This design was run with a modified .lib file in place of the original IHP SG13G2 PDK's. Gate delays, capacitances and power were changed (see the excerpt below), so these are not the results of the original IHP SG13G2. The PDK's .lef, .gds and wire RC files are unchanged.

`config.mk`:
```
export PLATFORM = ihp-sg13g2
export DESIGN_NAME = uart_prog_loader
export DESIGN_NICKNAME = d
export VERILOG_FILES = /design/src/rtl/uart_prog_loader.sv
export SDC_FILE = /design/constraint.sdc
export NUM_CORES = 1
export LEC_CHECK = 0
export BUFFER_PORTS_ARGS = -buffer_cell sg13g2_buf_4
export CORE_AREA = 25 25 162 165
export CTS_BUF_LIST = sg13g2_buf_8
export CTS_CLUSTER_SIZE = 8
export DETAILED_ROUTE_END_ITERATION = 12
export DIE_AREA = 0 0 187 190
export LIB_FILES = /design/modified/sg13g2_stdcell_typ_1p20V_25C.lib
export PLACE_DENSITY_LB_ADDON = 0.12
export SYNTH_ARGS = -nofsm -noshare
export SYNTH_HDL_FRONTEND = slang
export SYNTH_SLANG_ARGS = --single-unit
export TNS_END_PERCENT = 50
```
`constraint.sdc`:
```
create_clock -name clk -period 4 [get_ports clk]
set_input_delay 0.6 -clock clk [delete_from_list [all_inputs] [get_ports clk]]
set_output_delay 0.6 -clock clk [all_outputs]
set_load 0.005 [all_outputs]
```
`src/rtl/uart_prog_loader.sv`:
```
// uart_prog_loader
//   Receives a program image over an 8N1 UART line and writes it, as 16-bit
//   little-endian words (first byte = low half), into the program BSRAM
//   through its ad/din/wre inputs. The CPU is held in reset while a load
//   session is active. The session ends once the line has been quiet for
//   IDLE_TIMEOUT_CLKS, so the CPU restarts from address 0 with the new image.
//
// Ports
//   clk         system clock, all logic on posedge
//   rst         asynchronous, active-low reset
//   uart_rx     serial input, idle high, 8N1, LSB first
//   mem_ad      BSRAM write address
//   mem_din     BSRAM write data
//   mem_wre     BSRAM write enable, one-clk pulse per word
//   cpu_hold    high while a load session is active
//   word_count  words written in the current or last session
//   frame_err   sticky bad-stop-bit flag, cleared when a new session starts
module uart_prog_loader #(
  parameter int CLK_HZ            = 27000000,
  parameter int BAUD              = 115200,
  parameter int ADDR_W            = 11,
  parameter int IDLE_TIMEOUT_CLKS = 2700000
) (
  input  logic              clk,
  input  logic              rst,
  input  logic              uart_rx,
  output logic [ADDR_W-1:0] mem_ad,
  output logic [15:0]       mem_din,
  output logic              mem_wre,
  output logic              cpu_hold,
  output logic [ADDR_W:0]   word_count,
  output logic              frame_err
);

  localparam int DIV    = (CLK_HZ + BAUD / 2) / BAUD;
  localparam int HALF   = DIV / 2;
  localparam int BAUD_W = $clog2(DIV + 1);
  localparam int TO_W   = $clog2(IDLE_TIMEOUT_CLKS + 1);

  typedef enum logic [2:0] {
    RX_IDLE, RX_START, RX_DATA, RX_STOP, RX_WAIT
  } rx_state_t;

  typedef enum logic [2:0] {
    L_IDLE, L_LOW, L_HIGH, L_WRITE, L_DONE
  } ld_state_t;

  // ---------------------------------------------------------------------------
  // Receiver
  // ---------------------------------------------------------------------------
  rx_state_t         rx_state;
  logic              sync1, sync2, rx_prev;
  logic [BAUD_W-1:0] baud_cnt;
  logic [2:0]        bit_idx;
  logic [7:0]        shreg;
  logic              byte_valid;
  logic              stop_err;

  // NOTE: every register here is updated with non-blocking assignments so all
  // flops sample the values from before the edge, exactly like the hardware.
  always_ff @(posedge clk or negedge rst) begin
    if (!rst) begin
      // Synchroniser resets to the idle line level so reset release is not
      // mistaken for a start bit.
      sync1      <= 1'b1;
      sync2      <= 1'b1;
      rx_prev    <= 1'b1;
      rx_state   <= RX_IDLE;
      baud_cnt   <= '0;
      bit_idx    <= '0;
      shreg      <= '0;
      byte_valid <= 1'b0;
      stop_err   <= 1'b0;
    end else begin
      sync1      <= uart_rx;
      sync2      <= sync1;
      rx_prev    <= sync2;
      byte_valid <= 1'b0;
      stop_err   <= 1'b0;
      case (rx_state)
        RX_IDLE: begin
          if (rx_prev && !sync2) begin
            rx_state <= RX_START;
            baud_cnt <= '0;
          end
        end
        RX_START: begin
          // Mid-start-bit check; a line already back high was only a glitch.
          if (baud_cnt == BAUD_W'(HALF - 1)) begin
            baud_cnt <= '0;
            bit_idx  <= '0;
            rx_state <= sync2 ? RX_IDLE : RX_DATA;
          end else begin
            baud_cnt <= baud_cnt + BAUD_W'(1);
          end
        end
        RX_DATA: begin
          if (baud_cnt == BAUD_W'(DIV - 1)) begin
            baud_cnt <= '0;
            shreg    <= {sync2, shreg[7:1]};
            if (bit_idx == 3'd7) rx_state <= RX_STOP;
            else                 bit_idx  <= bit_idx + 3'd1;
          end else begin
            baud_cnt <= baud_cnt + BAUD_W'(1);
          end
        end
        RX_STOP: begin
          if (baud_cnt == BAUD_W'(DIV - 1)) begin
            baud_cnt <= '0;
            if (sync2) begin
              byte_valid <= 1'b1;
              rx_state   <= RX_IDLE;
            end else begin
              stop_err   <= 1'b1;
              rx_state   <= RX_WAIT;
            end
          end else begin
            baud_cnt <= baud_cnt + BAUD_W'(1);
          end
        end
        RX_WAIT: begin
          // A broken frame may leave the line low; resync only once it is idle.
          if (sync2) rx_state <= RX_IDLE;
        end
        default: rx_state <= RX_IDLE;
      endcase
    end
  end

  // ---------------------------------------------------------------------------
  // Loader
  // ---------------------------------------------------------------------------
  ld_state_t       ld_state;
  logic [7:0]      lo;
  logic [TO_W-1:0] to_cnt;
  logic            last_wr;
  logic            full;
  logic            timeout;

  // word_count doubles as the write address: both start at 0 and advance
  // together, and its top bit marks a full memory.
  assign full    = word_count[ADDR_W];
  assign timeout = (to_cnt == TO_W'(IDLE_TIMEOUT_CLKS - 1));

  always_ff @(posedge clk or negedge rst) begin
    if (!rst) begin
      ld_state   <= L_IDLE;
      lo         <= '0;
      to_cnt     <= '0;
      last_wr    <= 1'b0;
      mem_ad     <= '0;
      mem_din    <= '0;
      mem_wre    <= 1'b0;
      cpu_hold   <= 1'b0;
      word_count <= '0;
      frame_err  <= 1'b0;
    end else begin
      mem_wre <= 1'b0;
      if (stop_err) frame_err <= 1'b1;

      // Quiet-line timer: only valid bytes restart it, framing errors do not.
      if (byte_valid || !(ld_state == L_LOW || ld_state == L_HIGH))
        to_cnt <= '0;
      else if (!timeout)
        to_cnt <= to_cnt + TO_W'(1);

      case (ld_state)
        L_IDLE: begin
          if (byte_valid) begin
            cpu_hold   <= 1'b1;
            mem_ad     <= '0;
            word_count <= '0;
            frame_err  <= 1'b0;
            lo         <= shreg;
            ld_state   <= L_HIGH;
          end
        end
        L_LOW: begin
          if (byte_valid) begin
            lo       <= shreg;
            ld_state <= L_HIGH;
          end else if (timeout) begin
            cpu_hold <= 1'b0;
            ld_state <= L_DONE;
          end
        end
        L_HIGH: begin
          if (byte_valid) begin
            if (full) begin
              ld_state <= L_LOW;
            end else begin
              mem_wre  <= 1'b1;
              mem_ad   <= word_count[ADDR_W-1:0];
              mem_din  <= {shreg, lo};
              last_wr  <= 1'b0;
              ld_state <= L_WRITE;
            end
          end else if (timeout) begin
            // Odd byte left over: flush it zero-extended as the final word.
            if (full) begin
              cpu_hold <= 1'b0;
              ld_state <= L_DONE;
            end else begin
              mem_wre  <= 1'b1;
              mem_ad   <= word_count[ADDR_W-1:0];
              mem_din  <= {8'h00, lo};
              last_wr  <= 1'b1;
              ld_state <= L_WRITE;
            end
          end
        end
        L_WRITE: begin
          word_count <= word_count + (ADDR_W + 1)'(1);
          if (last_wr) begin
            cpu_hold <= 1'b0;
            ld_state <= L_DONE;
          end else begin
            ld_state <= L_LOW;
          end
        end
        L_DONE:  ld_state <= L_IDLE;
        default: ld_state <= L_IDLE;
      endcase
    end
  end

endmodule

```
`ihp-sg13g2_excerpts/config.mk`:
```
# Some lines of ihp-sg13g2/config.mk
# A value set with ?= is a default, which the design's own settings replace.
export DONT_USE_CELLS += \
sg13g2_lgcp_1 \
sg13g2_sighold \
sg13g2_slgcp_1 \
sg13g2_dfrbp_2
export CORE_MARGIN ?= 17.5
export PLACE_DENSITY ?= 0.65
export MIN_ROUTING_LAYER    ?= Metal2
export MAX_ROUTING_LAYER    ?= Metal5
```
`ihp-sg13g2_excerpts/tech.lef`:
```
# Some lines of ihp-sg13g2/lef/sg13g2_tech.lef
LAYER Metal1
  TYPE ROUTING ;
  DIRECTION HORIZONTAL ;
  PITCH 0.42 ;
  WIDTH 0.16 ;
END Metal1
LAYER Metal2
  TYPE ROUTING ;
  DIRECTION VERTICAL ;
  PITCH 0.48 ;
  WIDTH 0.20 ;
END Metal2
LAYER Metal3
  TYPE ROUTING ;
  DIRECTION HORIZONTAL ;
  PITCH 0.42 ;
  WIDTH 0.20 ;
END Metal3
LAYER Metal4
  TYPE ROUTING ;
  DIRECTION VERTICAL ;
  PITCH 0.48 ;
  WIDTH 0.20 ;
END Metal4
LAYER Metal5
  TYPE ROUTING ;
  DIRECTION HORIZONTAL ;
  PITCH 0.42 ;
  WIDTH 0.20 ;
END Metal5
# Some lines of ihp-sg13g2/lef/sg13g2_stdcell.lef
SITE CoreSite
  CLASS CORE ;
  SIZE 0.48 BY 3.78 ;
END CoreSite
```
`ihp-sg13g2_excerpts/setRC.tcl`:
```
# Some lines of ihp-sg13g2/setRC.tcl
# Resistance in kohm and capacitance in pF, per um of wire. Final timing uses extracted values instead.
set_layer_rc -layer Metal2 -resistance 2.53519E-03 -capacitance 1.69121E-04
set_layer_rc -layer Metal3 -resistance 1.54329E-03 -capacitance 1.82832E-04
set_layer_rc -layer Metal4 -resistance 6.31424E-04 -capacitance 1.66454E-04
set_layer_rc -layer Metal5 -resistance 6.84051E-04 -capacitance 8.57431E-05
set_wire_rc -signal -resistance 2.07259E-03 -capacitance 1.73072E-04
set_wire_rc -clock -resistance 2.48603E-03 -capacitance 1.44812E-04
```
`ihp-sg13g2_excerpts/modified/cells.lib`:
```
/* modified .lib: these are not the original PDK's values */
/* Excerpt of the modified library that the flow read. It holds, for a selection of cell families,
   the type with the most instances after synthesis (run 1). Some cells of the worst setup path
   after synthesis (run 1) are included. Delay tables are given for some arcs of that path, cut to
   the rows and columns near its slews and loads. Of an arc's conditions, only those that set its
   delay on the path are kept. The other tables are samples, cut to their first index points.
   Everything else is left out. */
/* /design/modified/sg13g2_stdcell_typ_1p20V_25C.lib (modified) */
library (sg13g2_stdcell_typ_1p20V_25C) {
  delay_model : table_lookup;
  capacitive_load_unit (1,pf);
  leakage_power_unit : "1pW";
  time_unit : "1ns";
  voltage_unit : "1V";
  nom_voltage : 1.2;
  power_lut_template (POWER_7x7ds1) {
    variable_1 : input_transition_time;
    variable_2 : total_output_net_capacitance;
  }
  lu_table_template (TIMING_DELAY_7x7ds1) {
    variable_1 : input_net_transition;
    variable_2 : total_output_net_capacitance;
  }
  power_lut_template (passive_POWER_7x1ds1) {
    variable_1 : input_transition_time;
  }
  cell (sg13g2_a21oi_1) {
    area : 9.072;
    cell_leakage_power : 85.8578;
    pin (Y) {
      direction : "output";
      function : "!((A1*A2)+B1)";
      timing () {
        related_pin : "A1";
        timing_sense : negative_unate;
        timing_type : combinational;
        cell_rise (TIMING_DELAY_7x7ds1) {
          index_1 ("0.0186, 0.0966");
          index_2 ("0.001, 0.0234");
          values ( \
            "0.0698962, 0.266267", \
            "0.108245, 0.314631" \
          );
        }
      }
    }
    pin (A1) {
      direction : "input";
      capacitance : 0.00229058;
    }
    pin (A2) {
      direction : "input";
      capacitance : 0.00231761;
    }
    pin (B1) {
      direction : "input";
      capacitance : 0.0021875;
    }
  }
  cell (sg13g2_and2_1) {
    area : 9.072;
    cell_leakage_power : 108.712;
    pin (X) {
      direction : "output";
      function : "(A*B)";
    }
    pin (A) {
      direction : "input";
      capacitance : 0.00167809;
    }
    pin (B) {
      direction : "input";
      capacitance : 0.00167384;
    }
  }
  cell (sg13g2_and4_1) {
    area : 14.5152;
    pin (X) {
      direction : "output";
      function : "(A*B*C*D)";
      timing () {
        related_pin : "C";
        timing_sense : positive_unate;
        timing_type : combinational;
        cell_rise (TIMING_DELAY_7x7ds1) {
          index_1 ("0.0186, 0.0966, 0.174, 0.3294");
          index_2 ("0.001, 0.0234");
          values ( \
            "0.142461, 0.229837", \
            "0.172184, 0.259863", \
            "0.194839, 0.283724", \
            "0.230508, 0.322708" \
          );
        }
      }
    }
    pin (A) {
      direction : "input";
      capacitance : 0.00156405;
    }
    pin (B) {
      direction : "input";
      capacitance : 0.00164722;
    }
    pin (C) {
      direction : "input";
      capacitance : 0.00164419;
    }
    pin (D) {
      direction : "input";
      capacitance : 0.00164944;
    }
  }
  cell (sg13g2_buf_1) {
    area : 7.2576;
    cell_leakage_power : 121.349;
    pin (X) {
      direction : "output";
      function : "A";
    }
    pin (A) {
      direction : "input";
      capacitance : 0.00174281;
    }
  }
  cell (sg13g2_buf_8) {
    area : 23.5872;
    pin (X) {
      direction : "output";
      function : "A";
      timing () {
        related_pin : "A";
        timing_sense : positive_unate;
        timing_type : combinational;
        cell_rise (TIMING_DELAY_7x7ds1) {
          index_1 ("0.0186, 0.0966");
          index_2 ("0.001, 0.1872");
          values ( \
            "0.0581052, 0.133859", \
            "0.0974256, 0.174403" \
          );
        }
      }
    }
    pin (A) {
      direction : "input";
      capacitance : 0.00659565;
    }
  }
  cell (sg13g2_dfrbpq_1) {
    area : 48.9888;
    cell_leakage_power : 530.937;
    pin (Q) {
      direction : "output";
      function : "IQ";
      timing () {
        related_pin : "CLK";
        timing_sense : non_unate;
        timing_type : rising_edge;
        cell_rise (TIMING_DELAY_7x7ds1) {
          index_1 ("0.0186, 0.0966");
          index_2 ("0.001, 0.0234");
          values ( \
            "0.231342, 0.327903", \
            "0.286947, 0.384359" \
          );
        }
      }
    }
    pin (CLK) {
      direction : "input";
      capacitance : 0.00235423;
      internal_power () {
        rise_power (passive_POWER_7x1ds1) {
          index_1 ("0.0186, 0.0966, 0.174");
          values ( \
            "0.0143608, 0.0138587, 0.013893" \
          );
        }
      }
    }
    pin (D) {
      direction : "input";
      capacitance : 0.00120668;
    }
    pin (RESET_B) {
      direction : "input";
      capacitance : 0.00432366;
    }
    ff (IQ,IQN) {
      clear : "RESET_B'";
      clocked_on : "CLK";
      next_state : "D";
    }
  }
  cell (sg13g2_inv_1) {
    area : 5.4432;
    cell_leakage_power : 44.1022;
    pin (Y) {
      direction : "output";
      function : "!(A)";
      timing () {
        related_pin : "A";
        timing_sense : negative_unate;
        timing_type : combinational;
        cell_rise (TIMING_DELAY_7x7ds1) {
          index_1 ("0.0186, 0.0966, 0.174");
          index_2 ("0.001, 0.0234, 0.039");
          values ( \
            "0.0220042, 0.0908397, 0.137107", \
            "0.0426217, 0.136296, 0.184406", \
            "0.0529215, 0.172302, 0.226024" \
          );
        }
      }
    }
    pin (A) {
      direction : "input";
      capacitance : 0.00260938;
    }
  }
  cell (sg13g2_mux2_1) {
    area : 18.144;
    cell_leakage_power : 231.559;
    pin (X) {
      direction : "output";
      function : "(!S*A0)+(S*A1)";
      timing () {
        related_pin : "S";
        timing_sense : negative_unate;
        timing_type : combinational;
        when : "(A0 * !A1)";
        cell_fall (TIMING_DELAY_7x7ds1) {
          index_1 ("0.0186, 0.0966, 0.174");
          index_2 ("0.001, 0.0234");
          values ( \
            "0.238404, 0.352056", \
            "0.295826, 0.409355", \
            "0.332418, 0.445743" \
          );
        }
      }
      internal_power () {
        related_pin : "S";
        rise_power (POWER_7x7ds1) {
          index_1 ("0.0186, 0.0966, 0.174");
          index_2 ("0.001, 0.0234");
          values ( \
            "0.0122536, 0.0127674", \
            "0.0121303, 0.0126181", \
            "0.0120882, 0.0124804" \
          );
        }
      }
    }
    pin (A0) {
      direction : "input";
      capacitance : 0.00239127;
    }
    pin (A1) {
      direction : "input";
      capacitance : 0.00248076;
    }
    pin (S) {
      direction : "input";
      capacitance : 0.00434327;
    }
  }
  cell (sg13g2_nand2_1) {
    area : 7.2576;
    cell_leakage_power : 57.6844;
    pin (Y) {
      direction : "output";
      function : "!(A*B)";
    }
    pin (A) {
      direction : "input";
      capacitance : 0.00213559;
    }
    pin (B) {
      direction : "input";
      capacitance : 0.00220381;
    }
  }
  cell (sg13g2_nand4_1) {
    area : 10.8864;
    pin (Y) {
      direction : "output";
      function : "!(A*B*C*D)";
      timing () {
        related_pin : "C";
        timing_sense : negative_unate;
        timing_type : combinational;
        cell_fall (TIMING_DELAY_7x7ds1) {
          index_1 ("0.0186, 0.0966");
          index_2 ("0.001, 0.0234");
          values ( \
            "0.106114, 0.344533", \
            "0.140486, 0.384717" \
          );
        }
      }
    }
    pin (A) {
      direction : "input";
      capacitance : 0.00212456;
    }
    pin (B) {
      direction : "input";
      capacitance : 0.00222765;
    }
    pin (C) {
      direction : "input";
      capacitance : 0.00224151;
    }
    pin (D) {
      direction : "input";
      capacitance : 0.00221951;
    }
  }
  cell (sg13g2_nor2_1) {
    area : 7.2576;
    cell_leakage_power : 52.2418;
    pin (Y) {
      direction : "output";
      function : "!(A+B)";
    }
    pin (A) {
      direction : "input";
      capacitance : 0.00270621;
    }
    pin (B) {
      direction : "input";
      capacitance : 0.00259796;
    }
  }
  cell (sg13g2_nor4_2) {
    area : 21.7728;
    pin (Y) {
      direction : "output";
      function : "!(A+B+C+D)";
      timing () {
        related_pin : "C";
        timing_sense : negative_unate;
        timing_type : combinational;
        cell_rise (TIMING_DELAY_7x7ds1) {
          index_1 ("0.0186, 0.0966");
          index_2 ("0.001, 0.0468");
          values ( \
            "0.137234, 0.549759", \
            "0.172747, 0.588944" \
          );
        }
      }
    }
    pin (A) {
      direction : "input";
      capacitance : 0.0051254;
    }
    pin (B) {
      direction : "input";
      capacitance : 0.00508827;
    }
    pin (C) {
      direction : "input";
      capacitance : 0.00504813;
    }
    pin (D) {
      direction : "input";
      capacitance : 0.00492523;
    }
  }
  cell (sg13g2_o21ai_1) {
    area : 9.072;
    cell_leakage_power : 79.7832;
    pin (Y) {
      direction : "output";
      function : "!((A1+A2)*B1)";
      timing () {
        related_pin : "A1";
        timing_sense : negative_unate;
        timing_type : combinational;
        cell_rise (TIMING_DELAY_7x7ds1) {
          index_1 ("0.0186, 0.0966");
          index_2 ("0.001, 0.0234");
          values ( \
            "0.0989254, 0.330968", \
            "0.141115, 0.378927" \
          );
        }
      }
      internal_power () {
        related_pin : "B1";
        rise_power (POWER_7x7ds1) {
          index_1 ("0.0186, 0.0966");
          index_2 ("0.001, 0.0234, 0.039");
          values ( \
            "0.00158805, 0.00206962, 0.00206247", \
            "0.00144423, 0.0018483, 0.00188484" \
          );
        }
      }
    }
    pin (A1) {
      direction : "input";
      capacitance : 0.00340527;
    }
    pin (A2) {
      direction : "input";
      capacitance : 0.00337401;
    }
    pin (B1) {
      direction : "input";
      capacitance : 0.00324173;
    }
  }
  cell (sg13g2_or2_1) {
    area : 9.072;
    cell_leakage_power : 132.129;
    pin (X) {
      direction : "output";
      function : "(A+B)";
      timing () {
        related_pin : "B";
        timing_sense : positive_unate;
        timing_type : combinational;
        cell_rise (TIMING_DELAY_7x7ds1) {
          index_1 ("0.174, 0.3294");
          index_2 ("0.001, 0.0234");
          values ( \
            "0.163845, 0.265936", \
            "0.208881, 0.316247" \
          );
        }
      }
    }
    pin (A) {
      direction : "input";
      capacitance : 0.00170344;
    }
    pin (B) {
      direction : "input";
      capacitance : 0.00158501;
    }
  }
  cell (sg13g2_xor2_1) {
    area : 14.5152;
    cell_leakage_power : 182.969;
    pin (X) {
      direction : "output";
      function : "(A^B)";
      timing () {
        related_pin : "A";
        timing_sense : non_unate;
        timing_type : combinational;
        cell_rise (TIMING_DELAY_7x7ds1) {
          index_1 ("0.0186, 0.0966");
          index_2 ("0.001, 0.0234, 0.039");
          values ( \
            "0.0645988, 0.209734, 0.309136", \
            "0.0960736, 0.246144, 0.34587" \
          );
        }
      }
    }
    pin (A) {
      direction : "input";
      capacitance : 0.00557291;
    }
    pin (B) {
      direction : "input";
      capacitance : 0.00498154;
    }
  }
}
```
# results with the modified .lib
Yosys cells after proc, flatten, opt, wreduce, memory -nomap -nowiden. Index checks and enable logic that the tools add are counted.

Bits in registers: 103.

$add $sub $neg: 4. Eq/ne operators: 30. Multiplexer cells: 64. Reductions and logical operators: 25.

Operators by type and width (number): $mux 16 (4); $mux 3 (17); $mux 11 (4); $mux 22 (2); $ne 2x2->1 const B (16); $mux 1 (24); $mux 8 (3); $pmux 12 s2 (1); $pmux 8 s3 (1); $add 22x1->22 const B (1); $eq 22x22->1 const B (1); $pmux 11 s2 (1); $pmux 3 s5 (1); $add 12x1->12 const B (1); $eq 3x2->1 const B (4); $mux 12 (1); $pmux 3 s4 (1); $add 8x1->8 const B (1); $eq 8x7->1 const B (1); $eq 8x8->1 const B (1); $reduce_and 2->1 (4); $reduce_and 4->1 (2); $reduce_and 8->1 (1); $reduce_bool 2->1 (4); 17 further kinds (26).

Longest topological paths before layout. Gate-level depths: netlist (run 1).

Depth after elaboration: 5. Gate-level depth with buffers: 8.

Worst setup path before layout (run 1). Ideal clock, no wire load.

Kind: reg2reg. Start: reg to_cnt[6]. End: reg mem_din[0]. Setup time: 0.192 ns. Arrival time: 1.452 ns. Required time: 3.808 ns. Path slack: 2.356 ns. Cell stages (with the launch flop): 8. Buffers on the path: 2. Period minus slack after synthesis: 1.644 ns. Cells stage by stage: dfrbpq_1 -> and4_1 -> nand4_1 -> buf_1 -> nor4_2 -> or2_1 -> buf_8 -> mux2_1.

Longest elaborated chain between the ends: 3. Elaborated cells between the ends (all ways): 4.

Ends and longest elaborated chain: start: declaration (RTL line 135) `logic [TO_W-1:0] to_cnt;`; start signal: assignment (RTL line 165) `to_cnt <= to_cnt + TO_W'(1);`; $eq 22x22->1 * (RTL line 143) `assign timeout = (to_cnt == TO_W'(IDLE_TIMEOUT_CLKS - 1));`; $ne 2x2->1 (no source line) or $reduce_bool 2->1 (tied branches); $reduce_and 4->1 (no source line) *; end signal: assignment (RTL line 194) `mem_din <= {shreg, lo};`; end signal: assignment (RTL line 206) `mem_din <= {8'h00, lo};`; end: declaration (RTL line 28) `output logic [15:0] mem_din,`.

Every way passes the cells marked *; elsewhere a longest branch is shown, timed or not. A chain may end at the register's enable or synchronous reset.

Final worst setup path (run 1).
Start: reg to_cnt[6]. End: reg mem_din[3].

Same word-level chain as after synthesis.

The excerpt's cells in the synthesized netlist (run 1).
Cells by type: dfrbpq_1 (number 103, area 5045.8 µm²); o21ai_1 (number 70, area 635.0 µm²); buf_1 (number 42, area 304.8 µm²); nor2_1 (number 42, area 304.8 µm²); nand2_1 (number 34, area 246.8 µm²); mux2_1 (number 26, area 471.7 µm²); inv_1 (number 26, area 141.5 µm²); a21oi_1 (number 21, area 190.5 µm²); xor2_1 (number 14, area 203.2 µm²); nand4_1 (number 14, area 152.4 µm²); and2_1 (number 8, area 72.6 µm²); and4_1 (number 6, area 87.1 µm²); or2_1 (number 6, area 54.4 µm²); nor4_2 (number 2, area 43.5 µm²); buf_8 (number 1, area 23.6 µm²); other types (17) (number 115, area 1219.1 µm²); all cells (number 530, area 9197.0 µm²).

Cell delays on the worst setup path before layout (run 1). Ideal clock, no wire load.

Kind: reg2reg. Launch clock arrival: 0.0000 ns.

Arc by arc: dfrbpq_1 (pins CLK->Q, edges rise->rise, slew at the input 0.0000 ns, load capacitance 0.0136 pF, arc delay 0.2724 ns); and4_1 (pins C->X, edges rise->rise, slew at the input 0.0971 ns, load capacitance 0.0023 pF, arc delay 0.1775 ns); nand4_1 (pins C->Y, edges rise->fall, slew at the input 0.0387 ns, load capacitance 0.0017 pF, arc delay 0.1227 ns); buf_1 (pins A->X, edges fall->fall, slew at the input 0.0892 ns, load capacitance 0.0162 pF, arc delay 0.1256 ns); nor4_2 (pins C->Y, edges fall->rise, slew at the input 0.0623 ns, load capacitance 0.0071 pF, arc delay 0.2125 ns); or2_1 (pins B->X, edges rise->rise, slew at the input 0.1869 ns, load capacitance 0.0067 pF, arc delay 0.1937 ns); buf_8 (pins A->X, edges rise->rise, slew at the input 0.0655 ns, load capacitance 0.0363 pF, arc delay 0.0962 ns); mux2_1 (pins S->X, edges rise->fall, slew at the input 0.0347 ns, load capacitance 0.0012 pF, arc delay 0.2514 ns).

Arrival time: 1.4520 ns. Required time: 3.8082 ns. Path slack: 2.3563 ns.

# results with the modified .lib
==> results of run 1 <==
==> how the worst max path moves through the flow <==
stage	start	end	slack [ps]
after floorplan	to_cnt[6]	mem_din[0]	2360
after global placement	to_cnt[16]	mem_din[4]	1820
after detailed placement	to_cnt[6]	mem_din[4]	1790
after CTS	to_cnt[6]	mem_din[3]	1800
after global routing	to_cnt[9]	mem_din[3]	1610
final	to_cnt[6]	mem_din[3]	1800
==> layout make-up <==
cell class / instances / share of cell area [%]
flip-flops and latches: 103 / 49.8
inverters: 26 / 1.40
multi-input cells: 347 / 35.3
clock buffers: 17 / 3.95
repair buffers: 83 / 9.09
clock inverters: 9 / 0.483
==> cell usage in the layout (no fill, tap or decap), drive strengths merged, types with 8 or more instances in the layout <==
master and count:
nand2 34, nand3 19, nor3 13, o21ai 70
nand4 14, a21oi 21, nand2b 21, mux2 26
and2 8, dfrbpq 103, nor2 44, a21o 9
xor2 14, inv 35, buf 100
==> power groups by stage <==
stage | Sequential [W] | Clock (W) | Combinational, W
6_report | 0.00189 | 0.000650 | 0.0000968
5_1_grt | 0.00189 | 0.000707 | 0.000110
4_1_cts | 0.00189 | 0.000670 | 0.0000976
3_5_place_dp | 0.00191 | 0 | 0.0000969
3_3_place_gp | 0.00191 | 0 | 0.0000944
2_1_floorplan | 0.00190 | 0 | 0.0000822
==> cell families (layout without fill, tap and decap cells) <==
logic type / after synthesis / count (layout) / synth area share [%]
mux: 26 / 26 / 5.13
xor+xnor: 19 / 19 / 3.00
simple gates: 195 / 195 / 19.6
compound gates: 107 / 107 / 11.2
flops: 103 / 103 / 54.9
buf+inv: 80 / 135 / 6.19
==> critical path: cells and delay by family (launching register included) <==
family / cells / cell delay (ps)
buf+inv: 1 / 230
mux: 1 / 360
flops: 1 / 320
simple gates: 4 / 1120
==> state kept, by name, summed over array words and instances (netlist names), 8 cells and up <==
signal and flops:
lo 8, mem_din 16, baud_cnt 8, shreg 8, word_count 12, to_cnt 22, mem_ad 11
==> per-stage QoR <==
stage / total power, W / area [um^2] / hold slack (ps) / instances / setup WS (ps)
5_1_grt: 0.00271 / 10100 / 295 / 585 / 1610
2_1_floorplan: 0.00198 / 9200 / 274 / 530 / 2360
3_5_place_dp: 0.00201 / 9690 / 275 / 559 / 1790
4_1_cts: 0.00266 / 10100 / 288 / 585 / 1800
6_report: 0.00264 / 10100 / 287 / 585 / 1800
3_3_place_gp: 0.00200 / 9690 / 281 / 559 / 1820
==> routing by layer <==
metal	track usage, %	wire length (um)
Metal2	14.1	8010
Metal3	9.05	6580
Metal4	0	63
Metal5	0	0
==> summary.md, run 1 <==
| Metric | Value |
|---|---|
| Status | `finished, violations left` |
| Failing checks | `max-fanout violations` |
| WL final | `14.7 mm` |
| Hold path depth | `0` |
| I/O pin count | `45` |
| TritonCTS Buffers | `17` |
| Count leader, synth | `dfrbpq_1` |
| Clk sinks | `103` |
| Row cnt | `36` |
| Yosys reg bits | `103` |
| Die Height | `190 um` |
| Pin count of the biggest net entering global routing | `17` |
| DRT Pass-1 Iters | `4` |
| Dominant synthesized flop cell | `dfrbpq_1` |
| Sequential share of the synthesized area | `54.9%` |
| Max_slew headroom | `74.0%` |
| Clock-pin slew on the worst setup and hold paths | `30 ps` |
| Min Tclk post-route | `2200 ps` |
| Worst slew pin tran | `652 ps` |
| RSZ-0062 raised after global routing | `false` |
| Top-area cell type share of the netlist area | `54.9%` |
| Final Hold Viols | `0` |
| Max Cap Viol | `0` |
| Antenna violations before repair | `0` |
| Share of cells above drive strength 1 | `11.6%` |
| Setup tns final | `0 ps` |
| Worst-path cell chain | `and4_1, nand4_1, nor4_2, or2_1, buf_1, mux2_1` |
| Synth Net Count | `533` |
| Final #Nets | `581` |
| Min-Delay Endpoint | `sync2` |
| Cell variety after synth | `32` |
| FILL cells | `1009` |
| Max Slew Vio Count | `0` |
| Grt ovf | `0` |
| Post-Synthesis Cells | `530` |
| Comb pwr share | `3.7%` |
| N_taps | `0` |
| Clock Tree Root | `buf_8` |
| Crit Path Max Fanout | `8` |
| Worst r2r dst | `mem_din[3]` |
| Core ar. | `18600 um^2` |
| VDD IR max | `0.00258 V` |
| Vias in the first global route | `3842` |
| Post-synth design cell area | `9200 um^2` |
| Synth Area per Inst | `17.4 um^2` |
| Worst R2R Path Depth | `6` |
| Final HPWL DP | `11.0 mm` |
| Die outline area | `35500 um^2` |
| FF-to-FF setup slack | `1800 ps` |
| Initial drt markers | `179` |
| Ant. Diodes | `0` |
| Sequential Area | `5050 um^2` |
| Period utilisation layout | `55.1%` |
| Hold path startpoint | `sync1` |
| Leak | `420 nW` |
| GRT Util Overall | `5.67%` |
| GP Congestion | `0.478` |
| CP Class | `flip-flop to flip-flop` |
| Critical Path AT | `2240 ps` |
| Max-fanout violation count | `1` |
| Residual DRC | `0` |
| Post-synth top area cell | `dfrbpq_1` |
| Final setup viols | `0` |
| Area grow syn2layout | `10.3%` |
| Reg-to-Reg Start | `to_cnt[6]` |
| Resized cells post-CTS | `0` |
| Total number of vias | `3739` |
| Global-route wire length before repair | `23.8 mm` |
| CP Launch Type | `flip-flop` |
| Sw Share | `11.1%` |
| Vias per inst | `6.39` |
| P_sw | `0.000292 W` |
| Clock power frac | `24.6%` |
| WL per Instance | `25.1 um` |
| Clock Skew | `7.41 ps` |
| Area occupied by multi-input gates | `3580 um^2` |
| Starting density of the core | `49.6%` |
| Crit-path max cell delay | `360 ps` |
| Req. time, crit path | `4030 ps` |
| Ranking of synthesized cells by area | `dfrbpq_1, o21ai_1, mux2_1` |
| Fmax | `454 MHz` |
| Hold_buf cts | `0` |
| Post-DRT Antenna Nets | `0` |
| CP endpoint kind | `flip-flop` |
| IO Port Bufs | `44` |
| Clock tree buffer depth | `2` |
| Worst hold-check path type | `flip-flop to flip-flop` |
| Die width | `187 um` |
| Pwr per Cell Area | `260 nW/um^2` |
| H-tree levels | `4` |
| Yosys warns | `1` |
| Commonest cells post-synth | `dfrbpq_1, o21ai_1, buf_1, nor2_1, nand2_1` |
| TritonCTS clock tree | `done` |
| Worst-skew pair later-pin latency | `220 ps` |
| Sequential share of power | `71.7%` |
| # Post-CTS Setup Buffers | `0` |
| Final Util | `54.7%` |
| Pint | `0.00235 W` |
| CP max stage cell | `mux2_1` |
(Power assumes the default switching activity.)
==> run 2: changes to the inputs <==
==> constraint.sdc (replaced) <==
create_clock -name clk -period 1.9 [get_ports clk]
set_input_delay 0.285 -clock clk [delete_from_list [all_inputs] [get_ports clk]]
set_output_delay 0.285 -clock clk [all_outputs]
set_load 0.005 [all_outputs]
# results with the modified .lib
==> summary.md, run 2 (synthesized netlist as in run 1, its figures left out) <==
| Metric | Value |
|---|---|
| Status | `finished, violations left` |
| Failing checks | `max-fanout violations` |
| Placed Area | `10000 um^2 (+3.4%)` |
| Final #Nets | `629 (+8.3%)` |
| Worst r2r dst | `mem_din[4]` |
| Total number of vias | `3915 (+4.7%)` |
| Commonest non-fill, non-tap cell in the layout | `dfrbpq_1` |
| CP Class | `flip-flop to flip-flop` |
| FILL cells | `1010 (+0.099%)` |
| Capture point of the worst path | `mem_din[4]` |
| Die width | `187 um (unchanged)` |
| Max-fanout violation count | `1 (unchanged)` |
| Crit Path Max Fanout | `6 (-2)` |
| Largest register FFs | `22 (unchanged)` |
| Die outline area | `35500 um^2 (unchanged)` |
| VDD IR max | `0.00518 V (+100%)` |
| I/O pin count | `45 (unchanged)` |
| Core ar. | `18600 um^2 (unchanged)` |
| RSZ-0062 raised after global routing | `true` |
| Area occupied by multi-input gates | `3610 um^2 (+0.66%)` |
| TritonCTS Buffers | `17 (unchanged)` |
| Global-route wire length before repair | `25.4 mm (+6.4%)` |
| Die Height | `190 um (unchanged)` |
| Clock tree buffer depth | `2 (unchanged)` |
| Finished Cell Area | `10600 um^2 (+4.1%)` |
| Grt ovf | `0 (unchanged)` |
| Worst-skew pair later-pin latency | `210 ps (about the same)` |
| Clock-pin slew on the worst setup and hold paths | `30 ps (about the same)` |
| N_taps | `0 (unchanged)` |
| GP Congestion | `0.479 (+0.38%)` |
| WL final | `15.4 mm (+5.2%)` |
| Sequential Area | `5050 um^2 (+0.11%)` |
| Most frequent CP cell | `buf_2` |
| Pwr per Cell Area | `527 nW/um^2 (+100%)` |
| Final setup viols | `0 (unchanged)` |
| Crit-path max cell delay | `280 ps (-80 ps)` |
| FF-to-FF setup slack | `20 ps (-1780 ps)` |
| Min Tclk post-route | `1880 ps (-320 ps)` |
| Worst-path cell chain | `nor3_2, nand4_1, buf_2, nor4_2, buf_2, or2_1, buf_2, buf_8, mux2_1` |
| Largest registers | `to_cnt x22, mem_din x16, word_count x12` |
| Worst R2R Path Depth | `9 (+3)` |
| Vias per inst | `6.18 (-3.2%)` |
| Fmax | `531 MHz (+17%)` |
| Largest Register | `to_cnt` |
| Max_slew headroom | `83.9% (+10 points)` |
| Vias in the first global route | `4074 (+6.0%)` |
| Period utilisation layout | `99.0% (+44 points)` |
| DRT Pass-1 Iters | `4 (unchanged)` |
| Max Cap Viol | `0 (unchanged)` |
| CP endpoint kind | `flip-flop` |
| Reg-to-Reg Start | `to_cnt[14]` |
| Initial drt markers | `224 (+25%)` |
| WL per Instance | `24.4 um (-2.7%)` |
| Most frequent cells in the layout | `dfrbpq_1, buf_1, o21ai_1` |
| H-tree levels | `4 (unchanged)` |
| Worst hold-check path type | `primary input to flip-flop` |
| Pin count of the biggest net entering global routing | `17 (unchanged)` |
| Leak | `406 nW (-3.5%)` |
| Worst slew pin tran | `403 ps (-250 ps)` |
| Final Hold Viols | `0 (unchanged)` |
| Req. time, crit path | `1920 ps (-2110 ps)` |
| Clock Tree Root | `buf_8` |
| Share of cells above drive strength 1 | `13.4% (+1.8 points)` |
| Clk sinks | `103 (unchanged)` |
| Antenna violations before repair | `0 (unchanged)` |
| TritonCTS clock tree | `done` |
| CP Launch Point | `to_cnt[14]` |
| Clock Skew | `3.44 ps (-3.97 ps)` |
| Final HPWL DP | `11.8 mm (+7.4%)` |
| Row cnt | `36 (unchanged)` |
| Critical Path AT | `1910 ps (-330 ps)` |
| IO Port Bufs | `44 (unchanged)` |
| CP Launch Type | `flip-flop` |
| GRT Util Overall | `6.01% (+0.33 points)` |
| Max Slew Vio Count | `0 (unchanged)` |
| Post-DRT Antenna Nets | `0 (unchanged)` |
| Starting density of the core | `49.6% (unchanged)` |
| Residual DRC | `0 (unchanged)` |
| Ant. Diodes | `0 (unchanged)` |
| Area grow syn2layout | `14.7%` |
| CP max stage cell | `dfrbpq_2` |
| Hold slack | `214 ps (-73.2 ps)` |
run 2: layout make-up:
class | count | share of cell area [%]
clock buffers | 17 | 3.80
inverters | 26 | 1.34
multi-input cells | 347 | 34.2
flip-flops and latches | 103 | 47.9
clock inverters | 9 | 0.464
repair buffers | 131 | 12.4
run 2: layer usage:
metal   wire length (um)  GRT usage [%]  part of all wire (%)  vias up
Metal1                 -              -                     -     2078
Metal2              8600           15.5                    56     1773
Metal5                 0              0                     0        -
Metal4               234              0                   1.5        0
Metal3              6590           9.18                    43       64
run 2: worst min-delay path by stage:
stage	start	slack, ps	endpoint	cells after the start
floorplan	sync1	270	sync2	0
global placement	sync1	290	sync2	0
detailed placement	sync1	290	sync2	0
CTS	uart_rx	200	sync1	2
global route	uart_rx	200	sync1	2
finish	uart_rx	210	sync1	2
run 2: timing repair:
item / in CTS / in global routing
setup buffers: 0 / 3
gates resized for setup: 0 / 17
hold buffers: 0 / 0
setup endpoints to repair: 0 / 36
run 2: critical path: cells and delay by family, from the launching register on:
family	cells	cell delay, ps
simple gates	4	700
buf+inv	4	450
flops	1	280
mux	1	270
run 2: report_power, final:
part / internal (W) / switching (W)
Sequential: 0.00394 / 0.0000427
Combinational: 0.000114 / 0.000103
Clock: 0.000898 / 0.000469
Total: 0.00495 / 0.000615
run 2: stage by stage:
step | TNS, ps | utilization [%] | total power, W | instances | setup WS (ps)
floorplan | 0 | - | 0.00417 | 530 | 256
global placement | 0 | 54.0 | 0.00422 | 604 | 104
detailed placement | 0 | 54.0 | 0.00423 | 604 | 6.02
CTS | 0 | 56.4 | 0.00559 | 630 | 0.256
global route | -875 | 56.9 | 0.00571 | 633 | -86.6
finish | 0 | 56.9 | 0.00556 | 633 | 18.1
==> run 3: changes to the inputs <==
==> constraint.sdc (replaced) <==
create_clock -name clk -period 1.9 [get_ports clk]
set_input_delay 0.38 -clock clk [delete_from_list [all_inputs] [get_ports clk]]
set_output_delay 0.38 -clock clk [all_outputs]
set_load 0.005 [all_outputs]
# results with the modified .lib
==> summary.md, run 3 (synthesized netlist as in run 1, its figures left out) <==
| Metric | Value |
|---|---|
| Status | `finished, violations left` |
| Failing checks | `max-fanout violations` |
| Clock-pin slew on the worst setup and hold paths | `30 ps (about the same)` |
| Die width | `187 um (unchanged)` |
| Final Hold Viols | `0 (unchanged)` |
| Post-DRT Antenna Nets | `0 (unchanged)` |
| Worst setup margin | `138 ps (+120 ps)` |
| Pin count of the biggest net entering global routing | `17 (unchanged)` |
| Vias in the first global route | `3982 (-2.3%)` |
| Hold path startpoint | `sync1` |
| GP Congestion | `0.480 (about the same)` |
| Clock tree buffer depth | `2 (unchanged)` |
| Crit Path Max Fanout | `6 (unchanged)` |
| Share of cells above drive strength 1 | `13.0% (-0.43 points)` |
| GRT Util Overall | `5.96% (-0.050 points)` |
| Worst slew pin tran | `307 ps (-95.9 ps)` |
| Max_slew headroom | `87.8% (+3.8 points)` |
| Residual DRC | `0 (unchanged)` |
| CP Class | `flip-flop to flip-flop` |
| Final setup viols | `0 (unchanged)` |
| Final #Nets | `627 (-0.32%)` |
| Initial drt markers | `175 (-22%)` |
| Max Slew Vio Count | `0 (unchanged)` |
| Die outline area | `35500 um^2 (unchanged)` |
| Max Cap Viol | `0 (unchanged)` |
| Setup tns final | `0 ps (unchanged)` |
| WL per Instance | `24.8 um (+1.6%)` |
| Vias per inst | `6.20 (+0.32%)` |
| Core ar. | `18600 um^2 (unchanged)` |
| RSZ-0062 raised after global routing | `false` |
| Clk sinks | `103 (unchanged)` |
| Leak | `406 nW (+0.13%)` |
| Largest registers | `to_cnt x22, mem_din x16, word_count x12` |
| FILL cells | `1006 (-0.40%)` |
| H-tree levels | `4 (unchanged)` |
| Grt ovf | `0 (unchanged)` |
| Clock Tree Root | `buf_8` |
| DP Worst Slack | `-61.6 ps (-67.6 ps)` |
| Sequential Area | `5050 um^2 (unchanged)` |
| Pwr per Cell Area | `530 nW/um^2 (+0.43%)` |
| Reg-to-Reg Start | `to_cnt[1]` |
| Starting density of the core | `49.6% (unchanged)` |
| Hold_buf cts | `0 (unchanged)` |
| Worst-skew pair later-pin latency | `220 ps (about the same)` |
| Fmax | `568 MHz (+6.8%)` |
| Final HPWL DP | `11.5 mm (-2.3%)` |
| Post-Layout Cell Count | `631 (-0.32%)` |
| Final Util | `56.8% (about the same)` |
| Min Tclk post-route | `1760 ps (-120 ps)` |
| Commonest non-fill, non-tap cell in the layout | `dfrbpq_1` |
| Global-route wire length before repair | `24.9 mm (-1.8%)` |
| VDD IR max | `0.00680 V (+31%)` |
| DRT Pass-1 Iters | `4 (unchanged)` |
| WL final | `15.6 mm (+1.3%)` |
| CP Launch Type | `flip-flop` |
| Period utilisation layout | `92.7% (-6.3 points)` |
| IO Port Bufs | `44 (unchanged)` |
| Row cnt | `36 (unchanged)` |
| Design Power | `0.00558 W (+0.35%)` |
| Antenna violations before repair | `0 (unchanged)` |
| Largest register FFs | `22 (unchanged)` |
| Ant. Diodes | `0 (unchanged)` |
| TritonCTS Buffers | `17 (unchanged)` |
| CP endpoint kind | `flip-flop` |
| Critical Path AT | `1790 ps (-120 ps)` |
| Placed Cells | `599 (-0.83%)` |
| Die Height | `190 um (unchanged)` |
| Area occupied by multi-input gates | `3600 um^2 (-0.15%)` |
| CP Launch Point | `to_cnt[1]` |
| I/O pin count | `45 (unchanged)` |
| Worst hold-check path type | `flip-flop to flip-flop` |
| Clock Skew | `7.09 ps (+3.65 ps)` |
| TritonCTS clock tree | `done` |
| Max-fanout violation count | `1 (unchanged)` |
| N_taps | `0 (unchanged)` |
| Total number of vias | `3915 (unchanged)` |
| Area grow syn2layout | `14.6% (about the same)` |
| Most frequent cells in the layout | `dfrbpq_1, buf_1, o21ai_1` |
| Req. time, crit path | `1930 ps (about the same)` |
| Largest Register | `to_cnt` |
==> run 3: what timing repair did <==
action	CTS	global route
cloned	0	0
pin swaps	3	5
setup endpoints to repair	7	36
setup buffers	0	7
gates resized for setup	3	13
==> run 3: routing by layer <==
metal	global-route usage [%]	vias to the layer above	share of wire, %	wire length, um
Metal3	9.24	52	44	6800
Metal2	15.2	1781	55	8640
Metal4	0	0	1.2	184
Metal5	0	-	0	0
Metal1	-	2082	-	-
==> run 3: path summary, 6_finish.rpt <==
path | end | depth (start not counted) | slack [ps]
worst min register to register | sync2 | 0 | 290
max in group asynchronous | to_cnt[21] | 3 | 890
worst max-delay path | mem_din[0] | 7 | 140
worst max register to register | mem_din[0] | 7 | 140
worst min-delay path | sync2 | 0 | 290
min in group asynchronous | lo[7] | 2 | 600
==> run 3: area by class of cell <==
type / count / share of cell area, %
clock buffer: 17 / 3.80
clock inverter: 9 / 0.465
inverter: 26 / 1.34
multi-input combinational: 347 / 34.1
sequential: 103 / 47.9
timing repair buffer: 129 / 12.3
==> run 3: worst max-delay path, cell delays in order (launching register included) <==
cell and delay [ps]:
dfrbpq_1 320, and4_1 210, nand2_2 130, nor4_2 230, buf_2 140, or2_2 180
buf_2 120, mux2_1 260
==> run 3: through the flow <==
step | hold WS, ps | instance area (um^2)
after floorplan | 274 | 9200
after global placement | 281 | 9980
after detailed placement | 282 | 9980
after CTS | 292 | 10400
after global routing | 286 | 10500
final | 291 | 10500
==> run 3: power by group <==
part | switching [W] | internal, W
Combinational | 0.000108 | 0.000114
Sequential | 0.0000422 | 0.00393
Clock | 0.000487 | 0.000898
